`src/rtl/mu_pkg.sv`:
```
// Shared definitions for the mu_alu issue path: opcodes, Q16.16 constants,
// and the dispatcher state encoding.
package mu_pkg;

  localparam logic [2:0] OP_ADD          = 3'd0;
  localparam logic [2:0] OP_SUB          = 3'd1;
  localparam logic [2:0] OP_MUL          = 3'd2;
  localparam logic [2:0] OP_DIV          = 3'd3;
  localparam logic [2:0] OP_LOG2         = 3'd4;
  localparam logic [2:0] OP_INFO_GAIN    = 3'd5;
  localparam logic [2:0] OP_CLAIM_FACTOR = 3'd6;

  localparam logic [31:0] Q16_ONE = 32'h0001_0000;
  localparam logic [31:0] Q16_MAX = 32'h7FFF_FFFF;
  localparam logic [31:0] Q16_MIN = 32'h8000_0000;

  typedef enum logic [1:0] {
    ST_IDLE    = 2'd0,
    ST_ISSUE   = 2'd1,
    ST_RELEASE = 2'd2,
    ST_RESP    = 2'd3
  } disp_state_t;

endpackage

```
`src/rtl/mu_op_dispatcher_if.sv`:
```
// Command, mu_alu and response streams of the dispatcher in one bundle.
// master: the surrounding system (issuer, mu_alu, consumer). slave: dispatcher.
interface mu_op_dispatcher_if #(parameter int TAG_W = 4);
  logic             cmd_valid;
  logic             cmd_ready;
  logic [2:0]       cmd_op;
  logic [31:0]      cmd_a;
  logic [31:0]      cmd_b;
  logic [TAG_W-1:0] cmd_tag;

  logic             alu_valid;
  logic [2:0]       alu_op;
  logic [31:0]      alu_a;
  logic [31:0]      alu_b;
  logic             alu_ready;
  logic [31:0]      alu_result;
  logic             alu_overflow;

  logic             rsp_valid;
  logic             rsp_ready;
  logic [31:0]      rsp_result;
  logic             rsp_overflow;
  logic             rsp_timeout;
  logic [TAG_W-1:0] rsp_tag;

  logic             mu_clear;
  logic [31:0]      mu_total;
  logic             mu_sat;
  logic             busy;

  modport master (
    output cmd_valid, cmd_op, cmd_a, cmd_b, cmd_tag,
    output alu_ready, alu_result, alu_overflow,
    output rsp_ready, mu_clear,
    input  cmd_ready, alu_valid, alu_op, alu_a, alu_b,
    input  rsp_valid, rsp_result, rsp_overflow, rsp_timeout, rsp_tag,
    input  mu_total, mu_sat, busy
  );

  modport slave (
    input  cmd_valid, cmd_op, cmd_a, cmd_b, cmd_tag,
    input  alu_ready, alu_result, alu_overflow,
    input  rsp_ready, mu_clear,
    output cmd_ready, alu_valid, alu_op, alu_a, alu_b,
    output rsp_valid, rsp_result, rsp_overflow, rsp_timeout, rsp_tag,
    output mu_total, mu_sat, busy
  );
endinterface

```
`src/rtl/mu_cmd_fifo.sv`:
```
// Synchronous command FIFO. Head word is visible combinationally on rdata.
// Pushes are ignored when full, pops when empty.
module mu_cmd_fifo #(
  parameter int W     = 71,
  parameter int DEPTH = 4,
  localparam int AW   = $clog2(DEPTH)
) (
  input  logic         clk,
  input  logic         rst_n,
  input  logic         push,
  input  logic         pop,
  input  logic [W-1:0] wdata,
  output logic [W-1:0] rdata,
  output logic         full,
  output logic         empty,
  output logic [AW:0]  count
);

  logic [DEPTH-1:0][W-1:0] mem;
  logic [AW-1:0]           wr_ptr, rd_ptr;
  logic                    do_push, do_pop;

  assign full    = (count == (AW+1)'(DEPTH));
  assign empty   = (count == '0);
  assign do_push = push & ~full;
  assign do_pop  = pop & ~empty;
  assign rdata   = mem[rd_ptr];

  // Storage: data words need no reset, validity is tracked by count.
  always_ff @(posedge clk) begin
    if (do_push) mem[wr_ptr] <= wdata;
  end

  // Pointers wrap naturally because DEPTH is a power of two.
  always_ff @(posedge clk or negedge rst_n) begin
    if (!rst_n) begin
      wr_ptr <= '0;
      rd_ptr <= '0;
      count  <= '0;
    end else begin
      if (do_push) wr_ptr <= wr_ptr + 1'b1;
      if (do_pop)  rd_ptr <= rd_ptr + 1'b1;
      case ({do_push, do_pop})
        2'b10:   count <= count + 1'b1;
        2'b01:   count <= count - 1'b1;
        default: count <= count;
      endcase
    end
  end

endmodule

```
`src/rtl/mu_op_dispatcher.sv`:
```
// Issue stage for mu_alu: queues commands, runs one op at a time through the
// ALU's level valid/ready handshake with a timeout, returns tagged responses
// and keeps a saturating total of successful INFO_GAIN results.
module mu_op_dispatcher
  import mu_pkg::*;
#(
  parameter int DEPTH       = 4,
  parameter int TAG_W       = 4,
  parameter int TIMEOUT_CYC = 16
) (
  input  logic                clk,
  input  logic                rst_n,
  mu_op_dispatcher_if.slave   bus
);

  localparam int W  = 3 + 32 + 32 + TAG_W;
  localparam int AW = $clog2(DEPTH);
  localparam int CW = $clog2(TIMEOUT_CYC) + 1;
  localparam logic [CW-1:0] TMO_LAST = CW'(TIMEOUT_CYC - 1);

  disp_state_t state, nstate;

  logic [W-1:0]     fifo_rdata;
  logic             fifo_full, fifo_empty, fifo_pop;
  logic [AW:0]      fifo_count;
  logic [2:0]       h_op;
  logic [31:0]      h_a, h_b;
  logic [TAG_W-1:0] h_tag;

  logic             ready_en;
  logic             alu_valid_q;
  logic [2:0]       alu_op_q;
  logic [31:0]      alu_a_q, alu_b_q;
  logic [TAG_W-1:0] tag_q;
  logic [CW-1:0]    tmo_cnt;
  logic             rsp_valid_q, rsp_ovf_q, rsp_tmo_q;
  logic [31:0]      rsp_result_q;
  logic [31:0]      mu_total_q;
  logic             mu_sat_q;
  logic             accept, mu_add;
  logic [32:0]      mu_sum;

  mu_cmd_fifo #(.W(W), .DEPTH(DEPTH)) u_fifo (
    .clk   (clk),
    .rst_n (rst_n),
    .push  (bus.cmd_valid & bus.cmd_ready),
    .pop   (fifo_pop),
    .wdata ({bus.cmd_op, bus.cmd_a, bus.cmd_b, bus.cmd_tag}),
    .rdata (fifo_rdata),
    .full  (fifo_full),
    .empty (fifo_empty),
    .count (fifo_count)
  );

  assign {h_op, h_a, h_b, h_tag} = fifo_rdata;

  // cmd_ready is held low through reset and rises one cycle after release.
  always_ff @(posedge clk or negedge rst_n) begin
    if (!rst_n) ready_en <= 1'b0;
    else        ready_en <= 1'b1;
  end

  // State register.
  always_ff @(posedge clk or negedge rst_n) begin
    if (!rst_n) state <= ST_IDLE;
    else        state <= nstate;
  end

  // Next state and FIFO pop.
  always_comb begin
    nstate   = state;
    fifo_pop = 1'b0;
    case (state)
      ST_IDLE: if (!fifo_empty) begin
        fifo_pop = 1'b1;
        nstate   = ST_ISSUE;
      end
      ST_ISSUE:   if (bus.alu_ready || tmo_cnt == TMO_LAST) nstate = ST_RELEASE;
      ST_RELEASE: if (!bus.alu_ready) nstate = ST_RESP;
      ST_RESP:    if (bus.rsp_ready) nstate = ST_IDLE;
      default:    nstate = ST_IDLE;
    endcase
  end

  // Datapath: latch the head op, capture the ALU answer or a timeout,
  // then present the response until it is accepted.
  always_ff @(posedge clk or negedge rst_n) begin
    if (!rst_n) begin
      alu_valid_q  <= 1'b0;
      alu_op_q     <= '0;
      alu_a_q      <= '0;
      alu_b_q      <= '0;
      tag_q        <= '0;
      tmo_cnt      <= '0;
      rsp_valid_q  <= 1'b0;
      rsp_result_q <= '0;
      rsp_ovf_q    <= 1'b0;
      rsp_tmo_q    <= 1'b0;
    end else begin
      case (state)
        ST_IDLE: if (!fifo_empty) begin
          alu_valid_q <= 1'b1;
          alu_op_q    <= h_op;
          alu_a_q     <= h_a;
          alu_b_q     <= h_b;
          tag_q       <= h_tag;
          tmo_cnt     <= '0;
        end
        ST_ISSUE: begin
          if (bus.alu_ready) begin
            rsp_result_q <= bus.alu_result;
            rsp_ovf_q    <= bus.alu_overflow;
            rsp_tmo_q    <= 1'b0;
            alu_valid_q  <= 1'b0;
          end else if (tmo_cnt == TMO_LAST) begin
            rsp_result_q <= '0;
            rsp_ovf_q    <= 1'b1;
            rsp_tmo_q    <= 1'b1;
            alu_valid_q  <= 1'b0;
          end else begin
            tmo_cnt <= tmo_cnt + 1'b1;
          end
        end
        ST_RELEASE: if (!bus.alu_ready) rsp_valid_q <= 1'b1;
        ST_RESP:    if (bus.rsp_ready)  rsp_valid_q <= 1'b0;
        default: ;
      endcase
    end
  end

  // Only a clean, strictly positive INFO_GAIN result feeds the mu ledger.
  assign accept = (state == ST_RESP) && bus.rsp_ready;
  assign mu_add = accept && (alu_op_q == OP_INFO_GAIN) && !rsp_ovf_q &&
                  !rsp_tmo_q && !rsp_result_q[31] && (rsp_result_q != '0);
  assign mu_sum = {1'b0, mu_total_q} + {1'b0, rsp_result_q};

  // Running mu total; clear beats a simultaneous add, saturation is sticky.
  always_ff @(posedge clk or negedge rst_n) begin
    if (!rst_n) begin
      mu_total_q <= '0;
      mu_sat_q   <= 1'b0;
    end else if (bus.mu_clear) begin
      mu_total_q <= '0;
      mu_sat_q   <= 1'b0;
    end else if (mu_add) begin
      if (mu_sum[32]) begin
        mu_total_q <= 32'hFFFF_FFFF;
        mu_sat_q   <= 1'b1;
      end else begin
        mu_total_q <= mu_sum[31:0];
      end
    end
  end

  assign bus.cmd_ready    = ready_en & ~fifo_full;
  assign bus.alu_valid    = alu_valid_q;
  assign bus.alu_op       = alu_op_q;
  assign bus.alu_a        = alu_a_q;
  assign bus.alu_b        = alu_b_q;
  assign bus.rsp_valid    = rsp_valid_q;
  assign bus.rsp_result   = rsp_result_q;
  assign bus.rsp_overflow = rsp_ovf_q;
  assign bus.rsp_timeout  = rsp_tmo_q;
  assign bus.rsp_tag      = tag_q;
  assign bus.mu_total     = mu_total_q;
  assign bus.mu_sat       = mu_sat_q;
  assign bus.busy         = (state != ST_IDLE) || (fifo_count != '0);

endmodule

```
`src/flat_wrapper.sv`:
```
// flat-port wrapper written by rule: the top's interface ports become plain ports
module mu_op_dispatcher_flat import mu_pkg::*;
#(
  parameter int DEPTH       = 4,
  parameter int TAG_W       = 4,
  parameter int TIMEOUT_CYC = 16
)
  (clk, rst_n, bus_cmd_valid, bus_cmd_op, bus_cmd_a, bus_cmd_b, bus_cmd_tag, bus_alu_ready, bus_alu_result, bus_alu_overflow, bus_rsp_ready, bus_mu_clear, bus_cmd_ready, bus_alu_valid, bus_alu_op, bus_alu_a, bus_alu_b, bus_rsp_valid, bus_rsp_result, bus_rsp_overflow, bus_rsp_timeout, bus_rsp_tag, bus_mu_total, bus_mu_sat, bus_busy);
  mu_op_dispatcher_if #(.TAG_W(TAG_W)) bus_i ();
  input  logic clk;
  input  logic rst_n;
  input wire logic [$bits(bus_i.cmd_valid)-1:0] bus_cmd_valid;
  input wire logic [$bits(bus_i.cmd_op)-1:0] bus_cmd_op;
  input wire logic [$bits(bus_i.cmd_a)-1:0] bus_cmd_a;
  input wire logic [$bits(bus_i.cmd_b)-1:0] bus_cmd_b;
  input wire logic [$bits(bus_i.cmd_tag)-1:0] bus_cmd_tag;
  input wire logic [$bits(bus_i.alu_ready)-1:0] bus_alu_ready;
  input wire logic [$bits(bus_i.alu_result)-1:0] bus_alu_result;
  input wire logic [$bits(bus_i.alu_overflow)-1:0] bus_alu_overflow;
  input wire logic [$bits(bus_i.rsp_ready)-1:0] bus_rsp_ready;
  input wire logic [$bits(bus_i.mu_clear)-1:0] bus_mu_clear;
  output wire logic [$bits(bus_i.cmd_ready)-1:0] bus_cmd_ready;
  output wire logic [$bits(bus_i.alu_valid)-1:0] bus_alu_valid;
  output wire logic [$bits(bus_i.alu_op)-1:0] bus_alu_op;
  output wire logic [$bits(bus_i.alu_a)-1:0] bus_alu_a;
  output wire logic [$bits(bus_i.alu_b)-1:0] bus_alu_b;
  output wire logic [$bits(bus_i.rsp_valid)-1:0] bus_rsp_valid;
  output wire logic [$bits(bus_i.rsp_result)-1:0] bus_rsp_result;
  output wire logic [$bits(bus_i.rsp_overflow)-1:0] bus_rsp_overflow;
  output wire logic [$bits(bus_i.rsp_timeout)-1:0] bus_rsp_timeout;
  output wire logic [$bits(bus_i.rsp_tag)-1:0] bus_rsp_tag;
  output wire logic [$bits(bus_i.mu_total)-1:0] bus_mu_total;
  output wire logic [$bits(bus_i.mu_sat)-1:0] bus_mu_sat;
  output wire logic [$bits(bus_i.busy)-1:0] bus_busy;
  assign bus_i.cmd_valid = bus_cmd_valid;
  assign bus_i.cmd_op = bus_cmd_op;
  assign bus_i.cmd_a = bus_cmd_a;
  assign bus_i.cmd_b = bus_cmd_b;
  assign bus_i.cmd_tag = bus_cmd_tag;
  assign bus_i.alu_ready = bus_alu_ready;
  assign bus_i.alu_result = bus_alu_result;
  assign bus_i.alu_overflow = bus_alu_overflow;
  assign bus_i.rsp_ready = bus_rsp_ready;
  assign bus_i.mu_clear = bus_mu_clear;
  assign bus_cmd_ready = bus_i.cmd_ready;
  assign bus_alu_valid = bus_i.alu_valid;
  assign bus_alu_op = bus_i.alu_op;
  assign bus_alu_a = bus_i.alu_a;
  assign bus_alu_b = bus_i.alu_b;
  assign bus_rsp_valid = bus_i.rsp_valid;
  assign bus_rsp_result = bus_i.rsp_result;
  assign bus_rsp_overflow = bus_i.rsp_overflow;
  assign bus_rsp_timeout = bus_i.rsp_timeout;
  assign bus_rsp_tag = bus_i.rsp_tag;
  assign bus_mu_total = bus_i.mu_total;
  assign bus_mu_sat = bus_i.mu_sat;
  assign bus_busy = bus_i.busy;
  mu_op_dispatcher #(.DEPTH(DEPTH), .TAG_W(TAG_W), .TIMEOUT_CYC(TIMEOUT_CYC)) u_core (.clk(clk), .rst_n(rst_n), .bus(bus_i));
endmodule
```
`config.mk`:
```
export PLATFORM = ihp-sg13g2
export DESIGN_NAME = mu_op_dispatcher_flat
export DESIGN_NICKNAME = d
export VERILOG_FILES = /design/src/rtl/mu_pkg.sv /design/src/rtl/mu_op_dispatcher_if.sv /design/src/rtl/mu_cmd_fifo.sv /design/src/rtl/mu_op_dispatcher.sv /design/src/flat_wrapper.sv
export SDC_FILE = /design/constraint.sdc
export NUM_CORES = 1
export LEC_CHECK = 0
export BUFFER_PORTS_ARGS = -buffer_cell sg13g2_buf_1
export CAP_MARGIN = 40
export CORE_ASPECT_RATIO = 0.8
export CORE_MARGIN = 20
export CORE_UTILIZATION = 56
export CTS_CLUSTER_SIZE = 6
export DETAILED_ROUTE_END_ITERATION = 10
export GPL_TIMING_DRIVEN = 1
export PLACE_DENSITY = 0.78
export SLEW_MARGIN = 15
export SYNTH_ARGS = -nofsm -noshare
export SYNTH_HDL_FRONTEND = slang
export SYNTH_SLANG_ARGS = --single-unit
export TNS_END_PERCENT = 50
```
`constraint.sdc`:
```
create_clock -name clk -period 4.2 [get_ports clk]
set_input_delay 1.05 -clock clk [delete_from_list [all_inputs] [get_ports clk]]
set_output_delay 1.05 -clock clk [all_outputs]
set_load 0.05 [all_outputs]
```
==> flow_metrics.tcl, run 1 <==
set metrics [dict create \
    grt_pass1_vias 14300 \
    h-tree-depth 4 \
    drtPass1Iterations 5 \
    cts_setup_buffers 0 \
    final_core_util_pct 70.2 \
    synth.avg_cell_area_um2 24.0 \
    cts_resized 0 \
    finalWirelength_um 69300 \
    reg2reg_setup_slack_ns 0.94 \
    ys_top_cells_by_count "dfrbpq_1, mux2_1, buf_1" \
    cp.required_ns 4.38 \
    cts.clk_slew.worst_paths_ns 0.02 \
    endpoint_kind "register" \
    synthesis.area_um2 36800 \
    cts_tree "built" \
    synthXorXnorAreaFrac_pct 2.76 \
    grt_pass1_wl_um 106000 \
    yosysMostFrequentCell "dfrbpq_1" \
    wire_per_inst_um 32.3 \
    synthSimpleGateAreaFrac_pct 4.74 \
    fin_crit_sh_pct 77.7 \
    drtIter0Drc 600 \
    synth_comb_area_leader "multiplexers" \
    wl_metal4_um 1420 \
    synth_area_leaders "dfrbpq_1, mux2_1, mux4_1" \
    viasPerCell 6.15 \
    rsz0062_at_grt "false" \
    yosys.area.top_type_share_pct 58.4 \
    p_per_area_nw_per_um2 411 \
    ys_ff_latch 439 \
    synth_compound_area_share_pct 4.77 \
    tightest_slew_ns 0.620 \
    clk_path_buf_depth 3 \
    metal2_length_um 36100 \
    grtUsageTotal_pct 10.2 \
    max-vdd-ir-drop_mv 7.48 \
    skew_ns 0.00715 \
    fmax_mhz 307 \
    path_max_fanout 8 \
    vias 13200 \
    finalSetupViolations 0 \
    relSlewSlack_pct 75.3 \
    cts_hold_buf 0 \
    violations "fanout limit" \
    slew_viol_final 0 \
    hold_class "reg -> reg" \
    metal3WireLength_um 31800 \
    hold_violations 0 \
    fin_setup_tns_ns 0 \
    postSynthCellCount 1532 \
    ys_warn_count 1 \
    min_to "u_core.tmo_cnt[4]" \
    io_pins 252 \
    hold_depth 1 \
    arrival_ns 3.44 \
    cts-root-buf "buf_16" \
    ys_seq_area_share_pct 58.4 \
    yosysTopAreaCell "dfrbpq_1" \
    placementRows 59 \
    p_leak_uw 1.56 \
    core_um2 63900 \
    clock_latency_ns 0.31 \
    drv_fanout 1 \
    cts_sinks 439 \
    die_x_um 327 \
    reg2reg_from "u_core.bus.rsp_result[6]" \
    grt_max_degree 17 \
    place_congestion 0.530 \
    cts_buffers 91 \
    drc_errors 0 \
    antenna_left 0 \
    die_h_um 269 \
    power_uw 18500 \
    fill_cells 2628 \
    yosys_most_used_dff "dfrbpq_1" \
    synthMuxAreaShare_pct 24.9 \
    drive_gt1_share_pct 4.84 \
    holdCritStartpoint "u_core.tmo_cnt[4]" \
    antenna_found_initial 0 \
    status "finished with violations" \
    area_growth_pct 21.8 \
    start_util_pct 57.6 \
    cap_violations 0 \
    dpl.hpwl_um 52700 \
    dieArea_um2 88000 \
    io_buffer_count 251 \
    grt-ovfl-total 0 \
    crit_type "reg -> reg" \
    start_kind "register" \
    period_needed_ns 3.26 \
    design.final.nets 2252 \
    reg2regPathDepth 14 \
    reg2reg_to "u_core.bus.mu_total[20]" \
    tap_cells 0 \
    synth.distinct_cells 32 \
    antenna_cells 0 \
]
[through the flow]
step	hold slack, ns	instance area (µm²)	std cells	worst slack (ns)
3_3_place_gp	0.280	40500	2049	1.17
3_5_place_dp	0.283	40500	2049	1.03
4_1_cts	0.289	44900	2148	0.985
6_report	0.290	44900	2148	0.937
2_1_floorplan	0.268	38900	1816	1.79
5_1_grt	0.304	44900	2148	0.578
[cell families after synthesis]
kind of cell,Yosys count
flip-flops,439
multiplexers,427
buffers and inverters,221
AND/OR/NAND/NOR,201
AO/OA/AOI/OAI,173
XOR/XNOR,70
other,1
[critical path, cell delays in order, from the launching register on]
cell      delay, ns
dfrbpq_1       0.17
buf_1          0.17
a22oi_1        0.13
a221oi_1       0.31
a221oi_1       0.29
nor4_2         0.26
a221oi_1       0.12
or4_1          0.26
o21ai_1        0.16
o21ai_1        0.17
o21ai_1        0.16
nand4_1        0.40
buf_1          0.26
buf_1          0.18
o21ai_1        0.07
[layout by cell type (no fill, tap or decap), types with 16 or more instances in the layout]
cell type,synthesis,routed
mux2_1,355,355
inv_1,65,66
tiehi,1,285
o21ai_1,72,72
buf_16,0,97
a22oi_1,38,38
dfrbpq_1,439,439
mux4_1,72,72
nand2_1,59,59
a21oi_1,36,36
xor2_1,36,36
nor3_1,16,16
nor2_1,38,38
buf_1,128,384
xnor2_1,34,34
[worst max path at each step]
stage | startpoint | endpoint | slack, ns | cells past startpoint
2_1_floorplan | u_core.bus.rsp_result[4] | u_core.bus.mu_total[3] | 1.79 | 17
3_3_place_gp | u_core.bus.mu_total[4] | u_core.bus.mu_total[18] | 1.17 | 14
3_5_place_dp | u_core.bus.mu_total[4] | u_core.bus.mu_total[20] | 1.03 | 14
4_1_cts | u_core.bus.rsp_result[6] | u_core.bus.mu_total[20] | 0.98 | 14
5_1_grt | u_core.bus.rsp_result[6] | u_core.bus.mu_total[18] | 0.58 | 14
6_report | u_core.bus.rsp_result[6] | u_core.bus.mu_total[20] | 0.94 | 14
[registers in the layout, indices dropped and copies added (netlist names)]
register / count
u_core.tmo_cnt: 5
u_core.u_fifo.count: 3
u_core.state: 2
u_core.bus.alu_a: 32
u_core.bus.alu_valid: 1
u_core.bus.alu_op: 3
u_core.bus.rsp_result: 32
u_core.u_fifo.wr_ptr: 2
u_core.u_fifo.mem: 284
u_core.u_fifo.rd_ptr: 2
u_core.bus.rsp_timeout: 1
u_core.ready_en: 1
u_core.bus.rsp_valid: 1
u_core.bus.mu_total: 32
u_core.bus.alu_b: 32
u_core.bus.rsp_tag: 4
u_core.bus.mu_sat: 1
u_core.bus.rsp_overflow: 1
[report_power, final]
group | internal, µW | switching, µW
Combinational | 2350 | 2260
Clock | 3350 | 1410
Sequential | 8300 | 795
[layer usage]
| layer | track usage, % | vias to the layer above | part of all wire (%) |
|---|---|---|---|
| Metal1 | - | 6799 | - |
| Metal2 | 24.4 | 6160 | 52 |
| Metal5 | 0 | - | 0 |
| Metal3 | 16.9 | 250 | 46 |
| Metal4 | 0.121 | 0 | 2.1 |
[cell type report]
type	count	area (µm²)	area share, %
clock inverter	2	16.3	0.0364
tie	285	2070	4.61
timing repair buffer	389	2830	6.31
inverter	65	354	0.788
clock buffer	97	4400	9.80
sequential	439	21500	47.9
multi-input combinational	871	13700	30.5
No activity file was read; power rests on OpenSTA's default activity.
==> run 2, diff against run 1 <==
- clock period: 4.2 -> 3.15 ns (I/O delays scaled with it)
==> flow_metrics.tcl, run 2 (synthesis gave the netlist of run 1 again) <==
set metrics [dict create \
    mostFrequentLayoutCell "dfrbpq_1" \
    grt-ovfl-total 0 \
    drive_gt1_share_pct 5.40 \
    final_cell_mix "dfrbpq_1, buf_1, mux2_1, tiehi, buf_16" \
    power.share.clock_pct 25.8 \
    place_congestion 0.534 \
    h-tree-depth 4 \
    dpl.hpwl_um 52900 \
    crit_type "reg -> reg" \
    grtUsageTotal_pct 10.2 \
    largest_register "u_core.u_fifo.mem" \
    antenna_left 0 \
    drv_fanout 1 \
    tap_cells 0 \
    cts_sinks 439 \
    tightest_slew_ns 0.455 \
    finalWorstSetupSlack_ns 0.211 \
    cts_tree "built" \
    grt_pass1_wl_um 107000 \
    arrival_ns 3.11 \
    skew_ns 0.00699 \
    vias 13100 \
    internal_power_uw 18700 \
    slew_viol_final 0 \
    cap_violations 0 \
    p_per_area_nw_per_um2 547 \
    period_needed_ns 2.94 \
    cpMostUsedCell "o21ai_1" \
    pwr-share-seq_pct 49.1 \
    final_core_util_pct 70.5 \
    antenna_found_initial 0 \
    hold_class "reg -> reg" \
    path_max_fanout 8 \
    grt_max_degree 17 \
    hold_violations 0 \
    finalSetupViolations 0 \
    drc_errors 0 \
    relSlewSlack_pct 81.8 \
    clock_latency_ns 0.32 \
    place_area_um2 40600 \
    dieArea_um2 88000 \
    fmax_mhz 340 \
    io_buffer_count 251 \
    crit_slowest_cell "a221oi_1" \
    cts.clk_slew.worst_paths_ns 0.02 \
    drtPass1Iterations 4 \
    fin_crit_sh_pct 93.3 \
    io_pins 252 \
    wire_per_inst_um 32.0 \
    design.final.nets 2271 \
    placementRows 59 \
    antenna_cells 0 \
    switchingPower_uw 5960 \
    area_growth_pct 22.3 \
    max-vdd-ir-drop_mv 8.16 \
    status "finished with violations" \
    drtIter0Drc 554 \
    cts_buffers 91 \
    rsz0062_at_grt "false" \
    cts-root-buf "buf_16" \
    die_x_um 327 \
    holdWs_ns 0.291 \
    grt_pass1_vias 14500 \
    combPwrFrac_pct 25.1 \
    p_leak_uw 1.54 \
    pre_cts_ws_ns 0.250 \
    endpoint_kind "register" \
    clk_path_buf_depth 3 \
    cts_resized 0 \
    viasPerCell 6.07 \
    core_um2 63900 \
    cts_hold_buf 0 \
    start_kind "register" \
    cp.required_ns 3.32 \
    die_h_um 269 \
    p_sw_share_pct 24.2 \
    crit_path_max_incr_delay_ns 0.26 \
    fin_setup_tns_ns 0 \
    largest_reg_flops 284 \
    finalWirelength_um 69400 \
    cts_setup_buffers 0 \
    path_cells "o21ai_1 > a21o_1 > a221oi_1 > a221oi_1 > buf_2 > nor4_2 > a221oi_1 > or4_1 > o21ai_1 > o21ai_1 > o21ai_1 > nand4_1 > buf_4 > buf_1 > o21ai_1" \
    fin_area_um2 45100 \
    start_util_pct 57.6 \
    violations "fanout limit" \
]
[run 2: changes by cell type in the layout (fill, tap and decap cells not counted), sizes merged]
cell / delta
buf: +19
[run 2: cell type report]
class	count	area, µm²
fillers	2637	18800
flip-flops and latches	439	21500
tie cells	285	2070
clock inverters	2	16.3
inverters	65	354
repair buffers	408	3010
clock buffers	97	4400
multi-input cells	871	13700
[run 2: final timing paths]
| path | start | endpoint | slack, ns | cells past startpoint |
|---|---|---|---|---|
| worst min register to register | u_core.tmo_cnt[4] | u_core.tmo_cnt[4] | 0.29 | 1 |
| worst max-delay path | u_core.bus.mu_total[4] | u_core.bus.mu_total[2] | 0.21 | 15 |
| worst max register to register | u_core.bus.mu_total[4] | u_core.bus.mu_total[2] | 0.21 | 15 |
| min in group asynchronous | rst_n | u_core.bus.rsp_tag[2] | 1.04 | 2 |
| max in group asynchronous | rst_n | u_core.tmo_cnt[3] | 1.49 | 4 |
| worst min-delay path | u_core.tmo_cnt[4] | u_core.tmo_cnt[4] | 0.29 | 1 |
[run 2: power groups by stage]
stage / clock network, µW / logic, µW / registers, µW
2_1_floorplan: 0 / 4080 / 12700
3_5_place_dp: 0 / 6190 / 12200
5_1_grt: 6590 / 6630 / 12300
3_3_place_gp: 0 / 6100 / 12000
6_report: 6350 / 6180 / 12100
4_1_cts: 6380 / 6250 / 12100
[run 2: stage by stage]
stage,instances,total power (µW)
final,2167,24600
after global routing,2167,25500
after CTS,2163,24700
after detailed placement,2064,18300
after global placement,2064,18200
after floorplan,1816,16800
[run 2: critical path: cells and delay by family, from the launching register on]
family / cells / cell delay (ns)
flops: 1 / 0.25
compound gates: 9 / 1.34
buf+inv: 3 / 0.46
simple gates: 3 / 0.73
[run 2: layer usage]
metal   share of wire, %  wire length (µm)  up-vias  global-route usage, %
Metal2                52             36300     6109                   24.4
Metal3                46             31700      208                   16.9
Metal4               1.9              1330        0                  0.281
Metal1                 -                 -     6829                      -
Metal5                 0                 0        -                      0
==> run 3, diff against run 2 <==
==> constraint.sdc (replaced) <==
create_clock -name clk -period 3.15 [get_ports clk]
set_input_delay 0.63 -clock clk [delete_from_list [all_inputs] [get_ports clk]]
set_output_delay 0.63 -clock clk [all_outputs]
set_load 0.05 [all_outputs]
==> flow_metrics.tcl, run 3 (synthesis gave the netlist of run 1 again) <==
set metrics [dict create \
    io_buffer_count 251 \
    viasPerCell 6.09 \
    vias 13200 \
    die_x_um 327 \
    antenna_found_initial 0 \
    tap_cells 0 \
    area_growth_pct 22.2 \
    arrival_ns 3.07 \
    hold_violations 0 \
    hold_class "reg -> reg" \
    cts_resized 0 \
    cts_hold_buf 0 \
    largest_register "u_core.u_fifo.mem" \
    dieArea_um2 88000 \
    max-vdd-ir-drop_mv 6.89 \
    drtPass1Iterations 4 \
    crit_start "u_core.bus.mu_total[4]" \
    regArea_um2 21500 \
    grtUsageTotal_pct 10.3 \
    fin_setup_tns_ns 0 \
    antenna_cells 0 \
    reg2reg_to "u_core.bus.mu_total[20]" \
    start_kind "register" \
    placementRows 59 \
    period_needed_ns 2.89 \
    multi_input_area_um2 13700 \
    tightest_slew_ns 0.541 \
    violations "fanout limit" \
    crit_path_end "u_core.bus.mu_total[20]" \
    io_pins 252 \
    status "finished with violations" \
    core_um2 63900 \
    place_congestion 0.528 \
    antenna_left 0 \
    largest_reg_flops 284 \
    holdWs_ns 0.292 \
    finalSetupViolations 0 \
    p_per_area_nw_per_um2 548 \
    design.final.nets 2267 \
    cts.clk_slew.worst_paths_ns 0.02 \
    h-tree-depth 4 \
    drv_fanout 1 \
    cap_violations 0 \
    mostFrequentLayoutCell "dfrbpq_1" \
    grt_max_degree 17 \
    slew_viol_final 0 \
    drtIter0Drc 536 \
    reg2reg_from "u_core.bus.mu_total[4]" \
    cp.required_ns 3.33 \
    clk_path_buf_depth 3 \
    fill_cells 2581 \
    cts_buffers 91 \
    grt-ovfl-total 0 \
    finalWirelength_um 70300 \
    relSlewSlack_pct 78.4 \
    grt_pass1_vias 14500 \
    fin_crit_sh_pct 91.8 \
    grt_pass1_wl_um 107000 \
    fmax_mhz 346 \
    reg2regPathDepth 14 \
    final_cell_mix "dfrbpq_1, buf_1, mux2_1, tiehi, buf_16" \
    cts-root-buf "buf_16" \
    drive_gt1_share_pct 5.18 \
    cts_tree "built" \
    crit_type "reg -> reg" \
    cts_setup_buffers 0 \
    p_leak_uw 1.56 \
    rsz0062_at_grt "false" \
    wire_per_inst_um 32.5 \
    start_util_pct 57.6 \
    die_h_um 269 \
    dpl.hpwl_um 53500 \
    path_max_fanout 8 \
    clock_latency_ns 0.32 \
    cts_sinks 439 \
    skew_ns 0.00819 \
    endpoint_kind "register" \
    drc_errors 0 \
    reg2reg_setup_slack_ns 0.26 \
]
[run 3: changes by cell type in the layout (fill, tap and decap cells not counted), sizes merged]
cell / delta
buf: -4
[run 3: layer usage]
metal / routed length (µm) / track usage [%]
Metal4: 1130 / 0.00485
Metal3: 32100 / 17.1
Metal2: 37100 / 24.8
Metal5: 0 / 0
[run 3: final cells by class]
type | count | share of cell area (%)
flip-flops and latches | 439 | 47.8
multi-input cells | 871 | 30.4
clock buffers | 97 | 9.78
repair buffers | 404 | 6.58
tie cells | 285 | 4.60
inverters | 65 | 0.786
clock inverters | 2 | 0.0363
[run 3: where the power goes]
| group | switching (µW) | total (µW) | internal (µW) |
|---|---|---|---|
| clock | 1870 | 6340 | 4460 |
| combinational | 3060 | 6200 | 3150 |
| sequential | 1060 | 12100 | 11100 |
[run 3: metrics by stage]
step / total power (µW) / util [%] / cells / worst slack [ns] / instance area [µm²]
2_1_floorplan: 16800 / - / 1816 / 0.742 / 38900
3_3_place_gp: 18100 / 63.5 / 2064 / 0.403 / 40600
3_5_place_dp: 18300 / 63.5 / 2064 / 0.355 / 40600
4_1_cts: 24800 / 70.4 / 2163 / 0.318 / 45000
5_1_grt: 25500 / 70.4 / 2163 / 0.00790 / 45000
6_report: 24700 / 70.4 / 2163 / 0.259 / 45000
[run 3: critical path, cell delays in order (launching register included)]
cell and delay, ns:
dfrbpq_1 0.25, o21ai_1 0.09, a21o_1 0.15, a221oi_1 0.27, a221oi_1 0.28, nor4_2 0.24, a221oi_1 0.12, or4_1 0.25
o21ai_1 0.15, o21ai_1 0.18, o21ai_1 0.15, nand4_1 0.15, buf_1 0.21, buf_1 0.19, o21ai_1 0.07
[run 3: worst min path at each step]
stage	cells past startpoint	end	startpoint	slack, ns
floorplan	1	u_core.tmo_cnt[4]	u_core.tmo_cnt[4]	0.27
global placement	1	u_core.tmo_cnt[4]	u_core.tmo_cnt[4]	0.28
detailed placement	1	u_core.u_fifo.count[2]	u_core.u_fifo.count[2]	0.29
CTS	1	u_core.u_fifo.count[2]	u_core.u_fifo.count[2]	0.29
global route	1	u_core.tmo_cnt[4]	u_core.tmo_cnt[4]	0.31
finish	1	u_core.u_fifo.count[2]	u_core.u_fifo.count[2]	0.29
